File: src/rtl/leb128_decoder.sv
// leb128_decoder: streaming one-byte-per-cycle LEB128 immediate decoder with malformed-encoding detection
module leb128_decoder #(
    parameter int OUT_W = 64,
    parameter int LEN_W = 4
) (
    input  logic             clk,
    input  logic             reset,
    input  logic             start,
    input  logic             is_signed,
    input  logic             is_64,
    input  logic             in_valid,
    input  logic [7:0]       in_byte,
    output logic             in_ready,
    output logic             out_valid,
    output logic [OUT_W-1:0] out_value,
    output logic [LEN_W-1:0] out_len,
    input  logic             out_ready,
    output logic             error
);
    typedef enum logic [1:0] {IDLE, ACCUM, DONE, ERR} state_t;
    state_t             state;
    logic               sgn;
    logic               w64;
    logic [OUT_W-1:0]   acc;
    logic [LEN_W-1:0]   count;
    logic               launch;
    logic               accept;
    logic               last;
    logic               term;
    logic               bad;
    logic [6:0]         shift;
    logic [6:0]         nbits;
    logic [OUT_W-1:0]   acc_next;
    logic [OUT_W-1:0]   sval;
    logic [OUT_W-1:0]   fin;
    // Byte accumulation, terminating-byte validation and final sign/zero extension
    always_comb begin
        launch   = start && (state == IDLE || state == ERR || (state == DONE && out_ready));
        accept   = state == ACCUM && in_valid && in_ready;
        last     = count == (w64 ? LEN_W'(9) : LEN_W'(4));
        term     = !in_byte[7] || last;
        shift    = 7'(count) * 7'd7;
        nbits    = shift + 7'd7;
        acc_next = acc | ({{(OUT_W-7){1'b0}}, in_byte[6:0]} << shift);
        bad      = in_byte[7] ? last :
                   !last ? 1'b0 :
                   w64 ? (sgn ? !(in_byte[6:0] == 7'h00 || in_byte[6:0] == 7'h7f) : |in_byte[6:1]) :
                   (sgn ? in_byte[6:4] != {3{in_byte[3]}} : |in_byte[6:4]);
        sval     = acc_next | ((sgn && in_byte[6]) ? ({OUT_W{1'b1}} << nbits) : '0);
        fin      = w64 ? sval :
                   sgn ? {{(OUT_W-32){sval[31]}}, sval[31:0]} : {{(OUT_W-32){1'b0}}, sval[31:0]};
    end
    // Control FSM with registered handshakes, result and error flag
    always_ff @(posedge clk) begin
        if (reset) begin
            state     <= IDLE;
            sgn       <= 1'b0;
            w64       <= 1'b0;
            acc       <= '0;
            count     <= '0;
            out_value <= '0;
            out_len   <= '0;
            in_ready  <= 1'b0;
            out_valid <= 1'b0;
            error     <= 1'b0;
        end else if (launch) begin
            state     <= ACCUM;
            sgn       <= is_signed;
            w64       <= is_64;
            acc       <= '0;
            count     <= '0;
            in_ready  <= 1'b1;
            out_valid <= 1'b0;
            error     <= 1'b0;
        end else if (accept) begin
            acc   <= acc_next;
            count <= count + LEN_W'(1);
            if (term) begin
                in_ready <= 1'b0;
                if (bad) begin
                    state <= ERR;
                    error <= 1'b1;
                end else begin
                    state     <= DONE;
                    out_value <= fin;
                    out_len   <= count + LEN_W'(1);
                    out_valid <= 1'b1;
                end
            end
        end else if (state == DONE && out_ready) begin
            state     <= IDLE;
            out_valid <= 1'b0;
        end
    end
endmodule

File: config.mk
export PLATFORM = asap7
export DESIGN_NAME = leb128_decoder
export DESIGN_NICKNAME = d
export VERILOG_FILES = /design/src/rtl/leb128_decoder.sv
export SDC_FILE = /design/constraint.sdc
export NUM_CORES = 1
export LEC_CHECK = 0
export ABC_CLOCK_PERIOD_IN_PS = 267
export BUFFER_PORTS_ARGS = -buffer_cell BUFx2_ASAP7_75t_R
export CAP_MARGIN = 10
export CORE_UTILIZATION = 43
export CORNER = BC
export CTS_CLUSTER_DIAMETER = 5
export CTS_CLUSTER_SIZE = 16
export DETAILED_ROUTE_END_ITERATION = 12
export GPL_TIMING_DRIVEN = 0
export SYNTH_ARGS = -nofsm -noshare
export SYNTH_HDL_FRONTEND = slang
export SYNTH_SLANG_ARGS = --single-unit
File: constraint.sdc
# times in ps, capacitances in fF
create_clock -name clk -period 267 [get_ports clk]
set_input_delay 53.4 -clock clk [delete_from_list [all_inputs] [get_ports clk]]
set_output_delay 53.4 -clock clk [all_outputs]
set_load 10 [all_outputs]
; Word level (Yosys, flattened, before mapping)
; Cells that the tools add are included.
[classes]
addsub = 2
n_mul = 1
n_div = 0
n_lt_le_gt_ge = 0
n_eq_ne = 9
shifts = 2
muxes = 21
bitwise = 4
n_reduce_logical = 26
[ops]
columns = operator, count
row1 = 64-bit 2-to-1 mux, 3
row2 = 64-bit bitwise OR, 2
row3 = "64-bit by 7-bit left shift with 64-bit output, first input constant", 1
row4 = 7-bit by 7-bit left shift with 64-bit output, 1
row5 = 1-bit 2-to-1 mux, 14
row6 = "7-bit by 3-bit adder with 7-bit output, second input constant", 1
row7 = "7-bit == test, second input constant", 1
row8 = 7-bit zero test, 1
row9 = "4-bit by 3-bit multiplier with 7-bit output, second input constant", 1
row10 = 2-bit 2-to-1 mux, 3
row11 = 2-bit AND reduction, 3
row12 = 3-bit AND reduction, 2
row13 = 2-bit nonzero test, 3
row14 = 6-bit OR reduction, 1
row15 = 1-bit logical AND, 5
row16 = "4-bit by 1-bit adder with 4-bit output, second input constant", 1
row17 = "2-bit == test, second input constant", 2
row18 = 4-bit == test, 1
row19 = 1-bit logical OR, 4
row20 = 4-bit 2-to-1 mux, 1
row21 = 4-bit AND reduction, 1
row22 = "3-bit by 2-bit != test with 1-bit output, second input constant", 1
row23 = 3-bit != test, 1
row24 = 3-bit nonzero test, 1
row25 = other kinds (8), 10
[totals]
regBits = 143
latchBits = 0
ram_bits = 0
rom_bits = 0
inputBits = 15
out_inout_bits = 71
elab_cells = 76
mem_count = 0

; Depth between registers and ports, before layout
; Gate-level depths: netlist of the first run.
[depth]
ltp_word = 11
mapped_depth = 8
mapped_depth_nobuf = 5

; Worst setup path after synthesis of the first run
; No wires, ideal clock.
[synth_path]
kind = in2reg
from = in in_byte[6]
to = reg out_value[20]
setup_ps = 13.2
arrival_time_ps = 205.3
required_ps = 253.8
setup_slack_ps = 48.5
path_stages = 8
n_path_buf = 3
cell_sequence = BUFx6f > INVx4 > OR5x1 > AO221x1 > BUFx6f > BUFx12f > OA211x2 > AOI211x1
[synth_between]
elab_chain_len = 9
elab_cells_between_ends = 21
classes_between = eq/ne (2) / shift (1) / mux (8) / bitwise (3) / reduce/logical (7)
[synth_rtl]
columns = item, line_no
row1 = start: declaration, 12  ; input logic [7:0] in_byte,
row2 = 7-bit == test or 7-bit zero test (tied branches), 47  ; w64 ? (sgn ? !(in_byte[6:0] == 7'h00 || in_byte[6:0] == 7'h7f) : |in_byte[6:1]) :
row3 = 1-bit logical OR, 47
row4 = 1-bit zero test, 47
row5 = 1-bit 2-to-1 mux (2 in a row), 47
row6 = 1-bit 2-to-1 mux, 46  ; !last ? 1'b0 :
row7 = 1-bit 2-to-1 mux, 45  ; bad = in_byte[7] ? last :
row8 = 1-bit inverter (no source line), --
row9 = 4-bit AND reduction (no source line), --
row10 = end signal: assignment, 85  ; out_value <= fin;
row11 = end: declaration, 15  ; output logic [OUT_W-1:0] out_value,
; Parallel ways exist; a longest one is shown, timed or not.
; A chain may end at the register's enable or synchronous reset.

; Worst setup path after layout of the first run
[layout_path]
from = reg state[0]
to = reg acc[58]
[layout_between]
elab_chain_len = 5
elab_cells_between_ends = 11
classes_between = eq/ne (3) / reduce/logical (8)
[layout_rtl]
columns = item, line_no
row1 = start: declaration, 21  ; state_t state;
row2 = start signal: assignment, 56  ; state <= IDLE;
row3 = start signal: assignment, 67  ; state <= ACCUM;
row4 = start signal: assignment, 81  ; state <= ERR;
row5 = 2-bit == test or 2-bit zero test (tied branches), 38  ; launch = start && (state == IDLE || state == ERR || (state == DONE && out_ready));
row6 = 1-bit logical OR or 1-bit logical AND (tied branches), 38
row7 = 1-bit logical OR, 38
row8 = 1-bit logical AND, 38
row9 = 2-bit OR reduction (no source line), --
row10 = end signal: assignment, 76  ; acc <= acc_next;
row11 = end: declaration, 24  ; logic [OUT_W-1:0] acc;
; Parallel ways exist; a longest one is shown, timed or not.

==> results of run 1 <==
metrics by stage:
step	instance area [um2]	total power [mW]	setup slack [ps]	hold slack (ps)
finish	121	1.92	33.6	13.2
global route	121	1.96	26.9	9.76
CTS	121	1.93	37.7	9.58
detailed placement	116	1.06	24.6	35.6
global placement	116	1.06	26.4	35.2
floorplan	107	1.02	48.5	34.4
synth_stat cells, types with 2 or more instances:
library cell	instances
DFFHQNx1	143
OA211x2	114
INVx1	91
AOI211x1	68
OA21x2	66
BUFx2	53
AOI21x1	37
NOR2x1	34
OR3x1	33
NAND2x1	29
AO21x1	18
AND2x2	11
AND3x1	11
BUFx3	9
AOI221x1	7
BUFx12f	7
BUFx6f	6
OR2x2	5
OR4x1	5
AND4x1	3
INVx3	3
OR5x1	3
XNOR2x2	3
OA31x2	2
where the power goes:
| group | internal, mW | leakage (nW) | total, mW | switching, mW |
|---|---|---|---|---|
| sequential | 0.825 | 23.6 | 0.832 | 0.00731 |
| combinational | 0.0726 | 51.7 | 0.200 | 0.128 |
| clock | 0.538 | 5.31 | 0.890 | 0.352 |
layer usage:
| metal | global-route usage, % | wire length (um) | vias up |
|---|---|---|---|
| M1 | - | - | 2938 |
| M2 | 23.9 | 1060 | 4281 |
| M3 | 18.1 | 1170 | 394 |
| M4 | 2.59 | 204 | 53 |
| M5 | 1.78 | 38 | 0 |
| M6 | 0 | 0 | 0 |
| M7 | 0 | 0 | - |
state kept, by name (all words and copies together), names as in the netlist:
| register | cells |
|---|---|
| acc | 64 |
| state | 2 |
| error | 1 |
| in_ready | 1 |
| w64 | 1 |
| sgn | 1 |
| out_value | 64 |
| out_valid | 1 |
| count | 4 |
| out_len | 4 |
critical path: stages, from the launching register on:
cell      delay, ps
DFFHQNx1         48
INVx1            15
OR3x1            32
AO21x1           20
BUFx2            18
BUFx2            28
BUFx2            36
AOI21x1          15
layout make-up:
class                           instances  area, um2  area share, %
Timing Repair Buffer                   77       5.61           4.62
Buffer                                 76       7.48           6.16
Sequential cell                       143       41.7           34.3
Multi-Input combinational cell        457       53.3           43.9
Clock buffer                           24       4.93           4.06
Tap cell                              116       3.38           2.78
Clock inverter                          8      0.773          0.636
Inverter                               95       4.29           3.53
cell families after synthesis:
| logic type | count (synthesis) |
|---|---|
| DFF | 143 |
| and+or+nand+nor | 138 |
| buffers and inverters | 171 |
| AOI/OAI and AO/OA | 316 |
| xor gates and xnor gates | 3 |
path summary, 6_finish.rpt:
| path | slack (ps) | end | startpoint | cells after the start |
|---|---|---|---|---|
| setup / recovery | 34 | acc[58] | state[0] | 7 |
| hold / removal | 13 | acc[48] | in_byte[6] | 3 |
| setup reg to reg | 34 | acc[58] | state[0] | 7 |
| hold reg to reg | 35 | acc[43] | acc[43] | 1 |
==> impl_metrics.py, run 1 <==
metrics = {
    "global_route": {
        "grt_pass1_wl_um": 3830,
        "grt-ovfl-total": 0,
        "grt_usage_pct": 9.49,
        "grt_start_max_net_pins": 17,
        "grt_pass1_vias": 7011,
    },
    "drt": {
        "routed_wl_um": 2470,
        "dr.pass1.iters": 4,
        "drt_iter0_markers": 191,
        "vias_per_cell": 7.70,
        "drtAntennaViolNets": 0,
        "drc": 0,
        "wl_per_cell_um": 2.48,
        "via_count": 7666,
    },
    "sta": {
        "fmax_mhz": 4280,
        "tightest_slew_ps": 73.4,
        "skew_ps": 3.88,
        "period_share_pct": 87.4,
        "slew_viol_final": 0,
        "rsz0062_at_grt": "false",
        "hold_viol_final": 0,
        "timing.setup.tns_ps": 0,
        "fin_crit_ps": 233,
        "slew_headroom_pct": 77.1,
        "setup-violations-final": 0,
    },
    "cells_and_area": {
        "drive_gt1_share_pct": 44.5,
        "final_util_pct": 49.4,
        "final_cell_mix": "DFFHQNx1 (143), BUFx2 (131), OA211x2 (114)",
        "fillers": 1276,
        "stdcell_count": 996,
        "diodes": 0,
        "nets": 882,
        "area_growth_pct": 13.8,
        "layout_commonest_cell": "DFFHQNx1",
    },
    "synthesis": {
        "synth_flop_cell": "DFFHQNx1",
        "syn_area_um2": 107,
        "netlist.area_leader.share_pct": 39.0,
        "synth_xor_area_share_pct": 0.451,
        "syn-num-nets": 786,
        "synth_cell_type_count": 34,
        "synth_cells": 771,
        "yosysWarnings": 1,
        "synth_area_leaders": "DFFHQNx1 (39%), OA211x2 (12%), AOI211x1 (11%)",
        "avgSynthCellArea_um2": 0.139,
        "synth_comb_area_leader": "compound AO/OA/AOI/OAI gates",
        "synth_top_area_cell": "DFFHQNx1",
        "synth_compound_area_share_pct": 37.8,
        "synth_fa_ha_area_share_pct": 0,
        "synth-seq-cells": 143,
        "async_flop_share_pct": 0,
        "synth-simple-area-share_pct": 11.7,
        "ys_seq_area_share_pct": 39.0,
    },
    "clock_network": {
        "holdBufCountCts": 0,
        "numCtsBuffers": 17,
        "clock-root-buffer": "BUFx4",
        "postCtsResizedCells": 0,
        "clk_pin_slew_worst_paths_ps": 12,
        "cts_setup_buffers": 0,
        "htreeDepth": 4,
        "cts.sinks": 143,
        "clk_latency_ps": 62,
        "cts_tree": "done",
        "clock_path_buffers": 2,
    },
    "floorplan": {
        "rows": 58,
        "dieArea_um2": 315,
        "start_util_pct": 43.4,
        "fp.dieH_um": 17.8,
        "fp.coreArea_um2": 246,
        "boundaryPins": 86,
        "die_w_um": 17.8,
    },
    "place": {
        "dp_hpwl_um": 1870,
        "gp_congestion": 0.575,
        "placed_cells": 964,
        "io_buffers": 77,
    },
    "worst_hold_path": {
        "hp-class": "in -> reg",
    },
    "worst_setup_path": {
        "critical_path_class": "reg -> reg",
        "critPathLaunchType": "flip-flop",
        "arrival_ps": 283,
        "required_ps": 316,
        "worstPathMaxFanout": 10,
        "crit_path_end_kind": "flip-flop",
    },
    "status": {
        "status": "finished clean",
    },
    "power_and_ir_drop": {
        "peakVddDrop_mv": 4.76,
        "power.density_nw_per_um2": 15800,
        "power.leakage_nw": 80.5,
    },
    "flow_run": {
        "max_cap_violations": 0,
    },
}
Power figures use the tool's default switching activity.
==> run 2: changes to the inputs <==
ABC_CLOCK_PERIOD_IN_PS = 260   (was 267)
MAX_ROUTING_LAYER = M5   (was unset)
clock period = 260 ps   (was 267 ps; I/O delays follow)
==> impl_metrics.py, run 2 (synthesized netlist as in run 1, its figures left out) <==
metrics = {
    "status": {
        "status": "finished clean",
    },
    "cells_and_area": {
        "top_regs": "acc: 64 flops, out_value: 64 flops",
        "nets": 882,
        "layout_commonest_cell": "DFFHQNx1",
        "diodes": 0,
        "drive_gt1_share_pct": 44.5,
        "fillers": 1276,
        "final_cell_mix": "DFFHQNx1 (143), BUFx2 (131), OA211x2 (114)",
        "area_growth_pct": 13.8,
    },
    "sta": {
        "fin_crit_ps": 234,
        "slew_viol_final": 0,
        "setup-violations-final": 0,
        "fmax_mhz": 4270,
        "skew_ps": 3.99,
        "slew_headroom_pct": 76.9,
        "period_share_pct": 90.0,
        "hold_viol_final": 0,
        "timing.setup.tns_ps": 0,
        "rsz0062_at_grt": "false",
        "tightest_slew_ps": 74.0,
    },
    "flow_run": {
        "max_cap_violations": 0,
    },
    "drt": {
        "wl_m3_um": 1170,
        "wl_m2_um": 1060,
        "drtAntennaViolNets": 0,
        "routed_wl_um": 2470,
        "dr_wl_m4_um": 204,
        "dr.pass1.iters": 4,
        "drt_iter0_markers": 211,
        "via_count": 7619,
        "vias_per_cell": 7.65,
        "drc": 0,
        "wl_per_cell_um": 2.48,
    },
    "worst_setup_path": {
        "critical_path_class": "reg -> reg",
        "cp_common_cell": "BUFx2",
        "arrival_ps": 283,
        "crit_family": "buffers and inverters",
        "critPathLaunchType": "flip-flop",
        "worstPathMaxFanout": 10,
        "crit_buf_inv": 4,
        "crit_path_end_kind": "flip-flop",
        "critical_path.cell_chain": "INVx1 -> OR3x1 -> AO21x1 -> BUFx2 -> BUFx2 -> BUFx2 -> AOI21x1",
        "cp_slowest_stage_delay_ps": 48,
        "cp_slowest_cell": "DFFHQNx1",
        "required_ps": 309,
    },
    "power_and_ir_drop": {
        "intPower_mw": 1.47,
        "power.density_nw_per_um2": 16300,
        "finalPower_mw": 1.97,
        "p_sw_share_pct": 25.4,
        "power.leakage_nw": 80.5,
        "peakVddDrop_mv": 4.89,
        "p_switching_mw": 0.501,
        "power.share.clock_pct": 46.3,
        "comb_power_share_pct": 10.4,
        "seq_power_share_pct": 43.3,
    },
    "floorplan": {
        "boundaryPins": 86,
        "die_w_um": 17.8,
        "dieArea_um2": 315,
        "start_util_pct": 43.4,
        "fp.dieH_um": 17.8,
        "rows": 58,
        "fp.coreArea_um2": 246,
    },
    "global_route": {
        "grt_pass1_wl_um": 3820,
        "grt_start_max_net_pins": 17,
        "grt_pass1_vias": 7036,
        "grt_usage_pct": 12.3,
        "grt-ovfl-total": 0,
    },
    "place": {
        "gp_congestion": 0.651,
        "io_buffers": 77,
        "dp_hpwl_um": 1870,
    },
    "clock_network": {
        "numCtsBuffers": 17,
        "postCtsResizedCells": 0,
        "cts.sinks": 143,
        "cts_tree": "done",
        "clock-root-buffer": "BUFx4",
        "htreeDepth": 4,
        "holdBufCountCts": 0,
        "cts_setup_buffers": 0,
        "clock_path_buffers": 2,
        "clk_latency_ps": 63,
        "clk_pin_slew_worst_paths_ps": 12,
    },
    "worst_hold_path": {
        "hp-class": "in -> reg",
    },
}
==> run 2: cell counts in the layout (fill, tap and decap cells not counted) <==
No cell type changed its count.
==> run 2: path summary, 6_finish.rpt <==
check	endpoint	slack, ps	from	cells after the start
max	acc[47]	26	state[0]	7
min	acc[48]	11	in_byte[6]	3
min reg2reg	acc[43]	35	acc[43]	1
max reg2reg	acc[47]	26	state[0]	7
==> run 2: worst min-delay path, cell delays in order <==
cell and delay [ps]:
BUFx6f 12, NAND2x1 12, AOI21x1 7
==> run 2: final cells by class <==
cell class | count | area (um2) | share of cell area (%)
multi-input cells | 457 | 53.3 | 43.9
flip-flops and latches | 143 | 41.7 | 34.3
plain buffers | 76 | 7.48 | 6.16
repair buffers | 77 | 5.61 | 4.62
clock buffers | 24 | 4.93 | 4.06
inverters | 95 | 4.29 | 3.53
well taps | 116 | 3.38 | 2.78
clock inverters | 8 | 0.773 | 0.636
==> run 2: per-layer routing <==
metal	GRT usage [%]	part of all wire, %
M2	24.0	43
M3	18.0	47
M4	2.48	8.3
M5	1.79	1.6
M6	-	0
M7	-	0
==> run 2: power by group through the flow <==
| stage | logic (mW) | registers (mW) | clock network, mW |
|---|---|---|---|
| 2_1_floorplan | 0.170 | 0.880 | 0 |
| 3_3_place_gp | 0.204 | 0.881 | 0 |
| 3_5_place_dp | 0.205 | 0.881 | 0 |
| 4_1_cts | 0.206 | 0.855 | 0.921 |
| 5_1_grt | 0.213 | 0.854 | 0.949 |
| 6_report | 0.205 | 0.854 | 0.915 |
==> run 2: stage by stage <==
stage	setup slack, ps	std cells	hold slack (ps)	util [%]	area [um2]
3_3_place_gp	20.8	964	35.2	47.1	116
5_1_grt	19.1	996	8.05	49.4	121
6_report	25.9	996	11.1	49.4	121
3_5_place_dp	18.9	964	35.6	47.1	116
2_1_floorplan	42.9	771	34.4	-	107
4_1_cts	30.6	996	8.14	49.4	121
==> run 3: changes to the inputs <==
CORE_UTILIZATION = 60   (was 43)
PLACE_DENSITY = 0.83   (was unset)
==> impl_metrics.py, run 3 (synthesized netlist as in run 1, its figures left out) <==
metrics = {
    "floorplan": {
        "die_w_um": 15.3,
        "fp.dieH_um": 15.3,
        "fp.coreArea_um2": 176,
        "rows": 49,
        "boundaryPins": 86,
        "start_util_pct": 60.8,
        "dieArea_um2": 235,
    },
    "clock_network": {
        "numCtsBuffers": 17,
        "holdBufCountCts": 0,
        "clock-root-buffer": "BUFx4",
        "cts_tree": "done",
        "htreeDepth": 4,
        "postCtsResizedCells": 0,
        "cts.sinks": 143,
        "clock_path_buffers": 2,
        "clk_pin_slew_worst_paths_ps": 12,
        "cts_setup_buffers": 0,
        "clk_latency_ps": 62,
    },
    "power_and_ir_drop": {
        "power.density_nw_per_um2": 17100,
        "intPower_mw": 1.61,
        "p_sw_share_pct": 22.7,
        "peakVddDrop_mv": 5.81,
        "seq_power_share_pct": 41.1,
        "comb_power_share_pct": 9.8,
        "p_switching_mw": 0.472,
        "power.share.clock_pct": 49.1,
        "power.leakage_nw": 81.4,
    },
    "cells_and_area": {
        "layout_commonest_cell": "DFFHQNx1",
        "diodes": 0,
        "area_growth_pct": 14.0,
        "nets": 882,
        "top_regs": "acc: 64 flops, out_value: 64 flops",
        "drive_gt1_share_pct": 44.4,
        "fillers": 851,
        "multi_input_area_um2": 53.3,
        "final_cell_mix": "DFFHQNx1 (143), BUFx2 (130), OA211x2 (114)",
        "seqCellArea_um2": 41.7,
    },
    "worst_hold_path": {
        "hp-class": "in -> reg",
    },
    "global_route": {
        "grt_usage_pct": 15.6,
        "grt_pass1_wl_um": 3580,
        "grt-ovfl-total": 0,
        "grt_start_max_net_pins": 17,
        "grt_pass1_vias": 7102,
    },
    "worst_setup_path": {
        "crit_path_end_kind": "flip-flop",
        "critPathLaunchType": "flip-flop",
        "cp_slowest_stage_delay_ps": 47,
        "critical_path.cell_chain": "INVx1 -> OR3x1 -> AO21x1 -> BUFx2 -> BUFx2 -> BUFx2 -> AOI21x1",
        "required_ps": 309,
        "crit_family": "buffers and inverters",
        "crit_buf_inv": 4,
        "worstPathMaxFanout": 10,
        "cp_slowest_cell": "DFFHQNx1",
        "cp_common_cell": "BUFx2",
        "critical_path_class": "reg -> reg",
        "arrival_ps": 279,
    },
    "drt": {
        "dr.pass1.iters": 4,
        "drt_iter0_markers": 163,
        "dr_wl_m4_um": 289,
        "drtAntennaViolNets": 0,
        "vias_per_cell": 7.79,
        "via_count": 7606,
        "wl_per_cell_um": 2.31,
        "wl_m3_um": 1070,
        "drc": 0,
        "wl_m2_um": 841,
        "routed_wl_um": 2260,
    },
    "sta": {
        "whs_ps": 10.5,
        "rsz0062_at_grt": "false",
        "timing.setup.tns_ps": 0,
        "fin_crit_ps": 231,
        "tightest_slew_ps": 69.6,
        "hold_viol_final": 0,
        "period_share_pct": 88.7,
        "slew_viol_final": 0,
        "fmax_mhz": 4330,
        "setup-violations-final": 0,
        "skew_ps": 3.68,
        "slew_headroom_pct": 78.3,
    },
    "status": {
        "status": "finished clean",
    },
    "place": {
        "dp_hpwl_um": 1720,
        "io_buffers": 77,
        "gp_congestion": 0.679,
    },
    "flow_run": {
        "max_cap_violations": 0,
    },
}
## run 3: changes by cell type in the layout (fill, tap and decap cells not counted), sizes merged
cell	change
INV	-5
BUF	+3
## run 3: through the flow
stage	cell area, um2	util (%)	total power, mW	worst slack, ps	cells
after global routing	122	69.3	2.12	24.7	976
after CTS	122	69.3	2.08	34.5	976
final	122	69.3	2.08	29.3	976
after detailed placement	115	65.6	1.08	23.0	946
after floorplan	107	-	1.05	42.9	771
after global placement	115	65.6	1.08	23.6	946
## run 3: final cells by class
| type | instances | share of cell area [%] |
|---|---|---|
| Multi-Input combinational cell | 457 | 43.8 |
| Sequential cell | 143 | 34.3 |
| Buffer | 76 | 6.15 |
| Clock buffer | 27 | 5.09 |
| Timing Repair Buffer | 77 | 4.61 |
| Inverter | 95 | 3.52 |
| Tap cell | 98 | 2.35 |
| Clock inverter | 3 | 0.204 |
## run 3: worst reg2reg max path: stages, from the launching register on
cell and delay (ps):
DFFHQNx1 47, INVx1 15, OR3x1 31, AO21x1 20
BUFx2 18, BUFx2 29, BUFx2 38, AOI21x1 18
## run 3: worst paths after layout
kind	from	endpoint	slack [ps]	cells after the start
setup / recovery	state[0]	acc[43]	29	7
hold / removal	in_byte[4]	acc[46]	10	3
setup reg to reg	state[0]	acc[43]	29	7
hold reg to reg	acc[42]	acc[42]	36	1
## run 3: layer usage
metal	up-vias	GRT usage [%]	share of wire, %
M1	2936	-	-
M2	4056	28.6	37
M3	545	23.2	47
M4	69	3.66	13
M5	0	3.05	2.6
M6	0	-	0
M7	-	-	0
## run 3: power by group through the flow
| stage | registers, mW | logic [mW] | clock network [mW] |
|---|---|---|---|
| after floorplan | 0.880 | 0.170 | 0 |
| after global placement | 0.881 | 0.200 | 0 |
| after detailed placement | 0.881 | 0.202 | 0 |
| after CTS | 0.856 | 0.203 | 1.02 |
| after global routing | 0.855 | 0.210 | 1.05 |
| final | 0.855 | 0.204 | 1.02 |
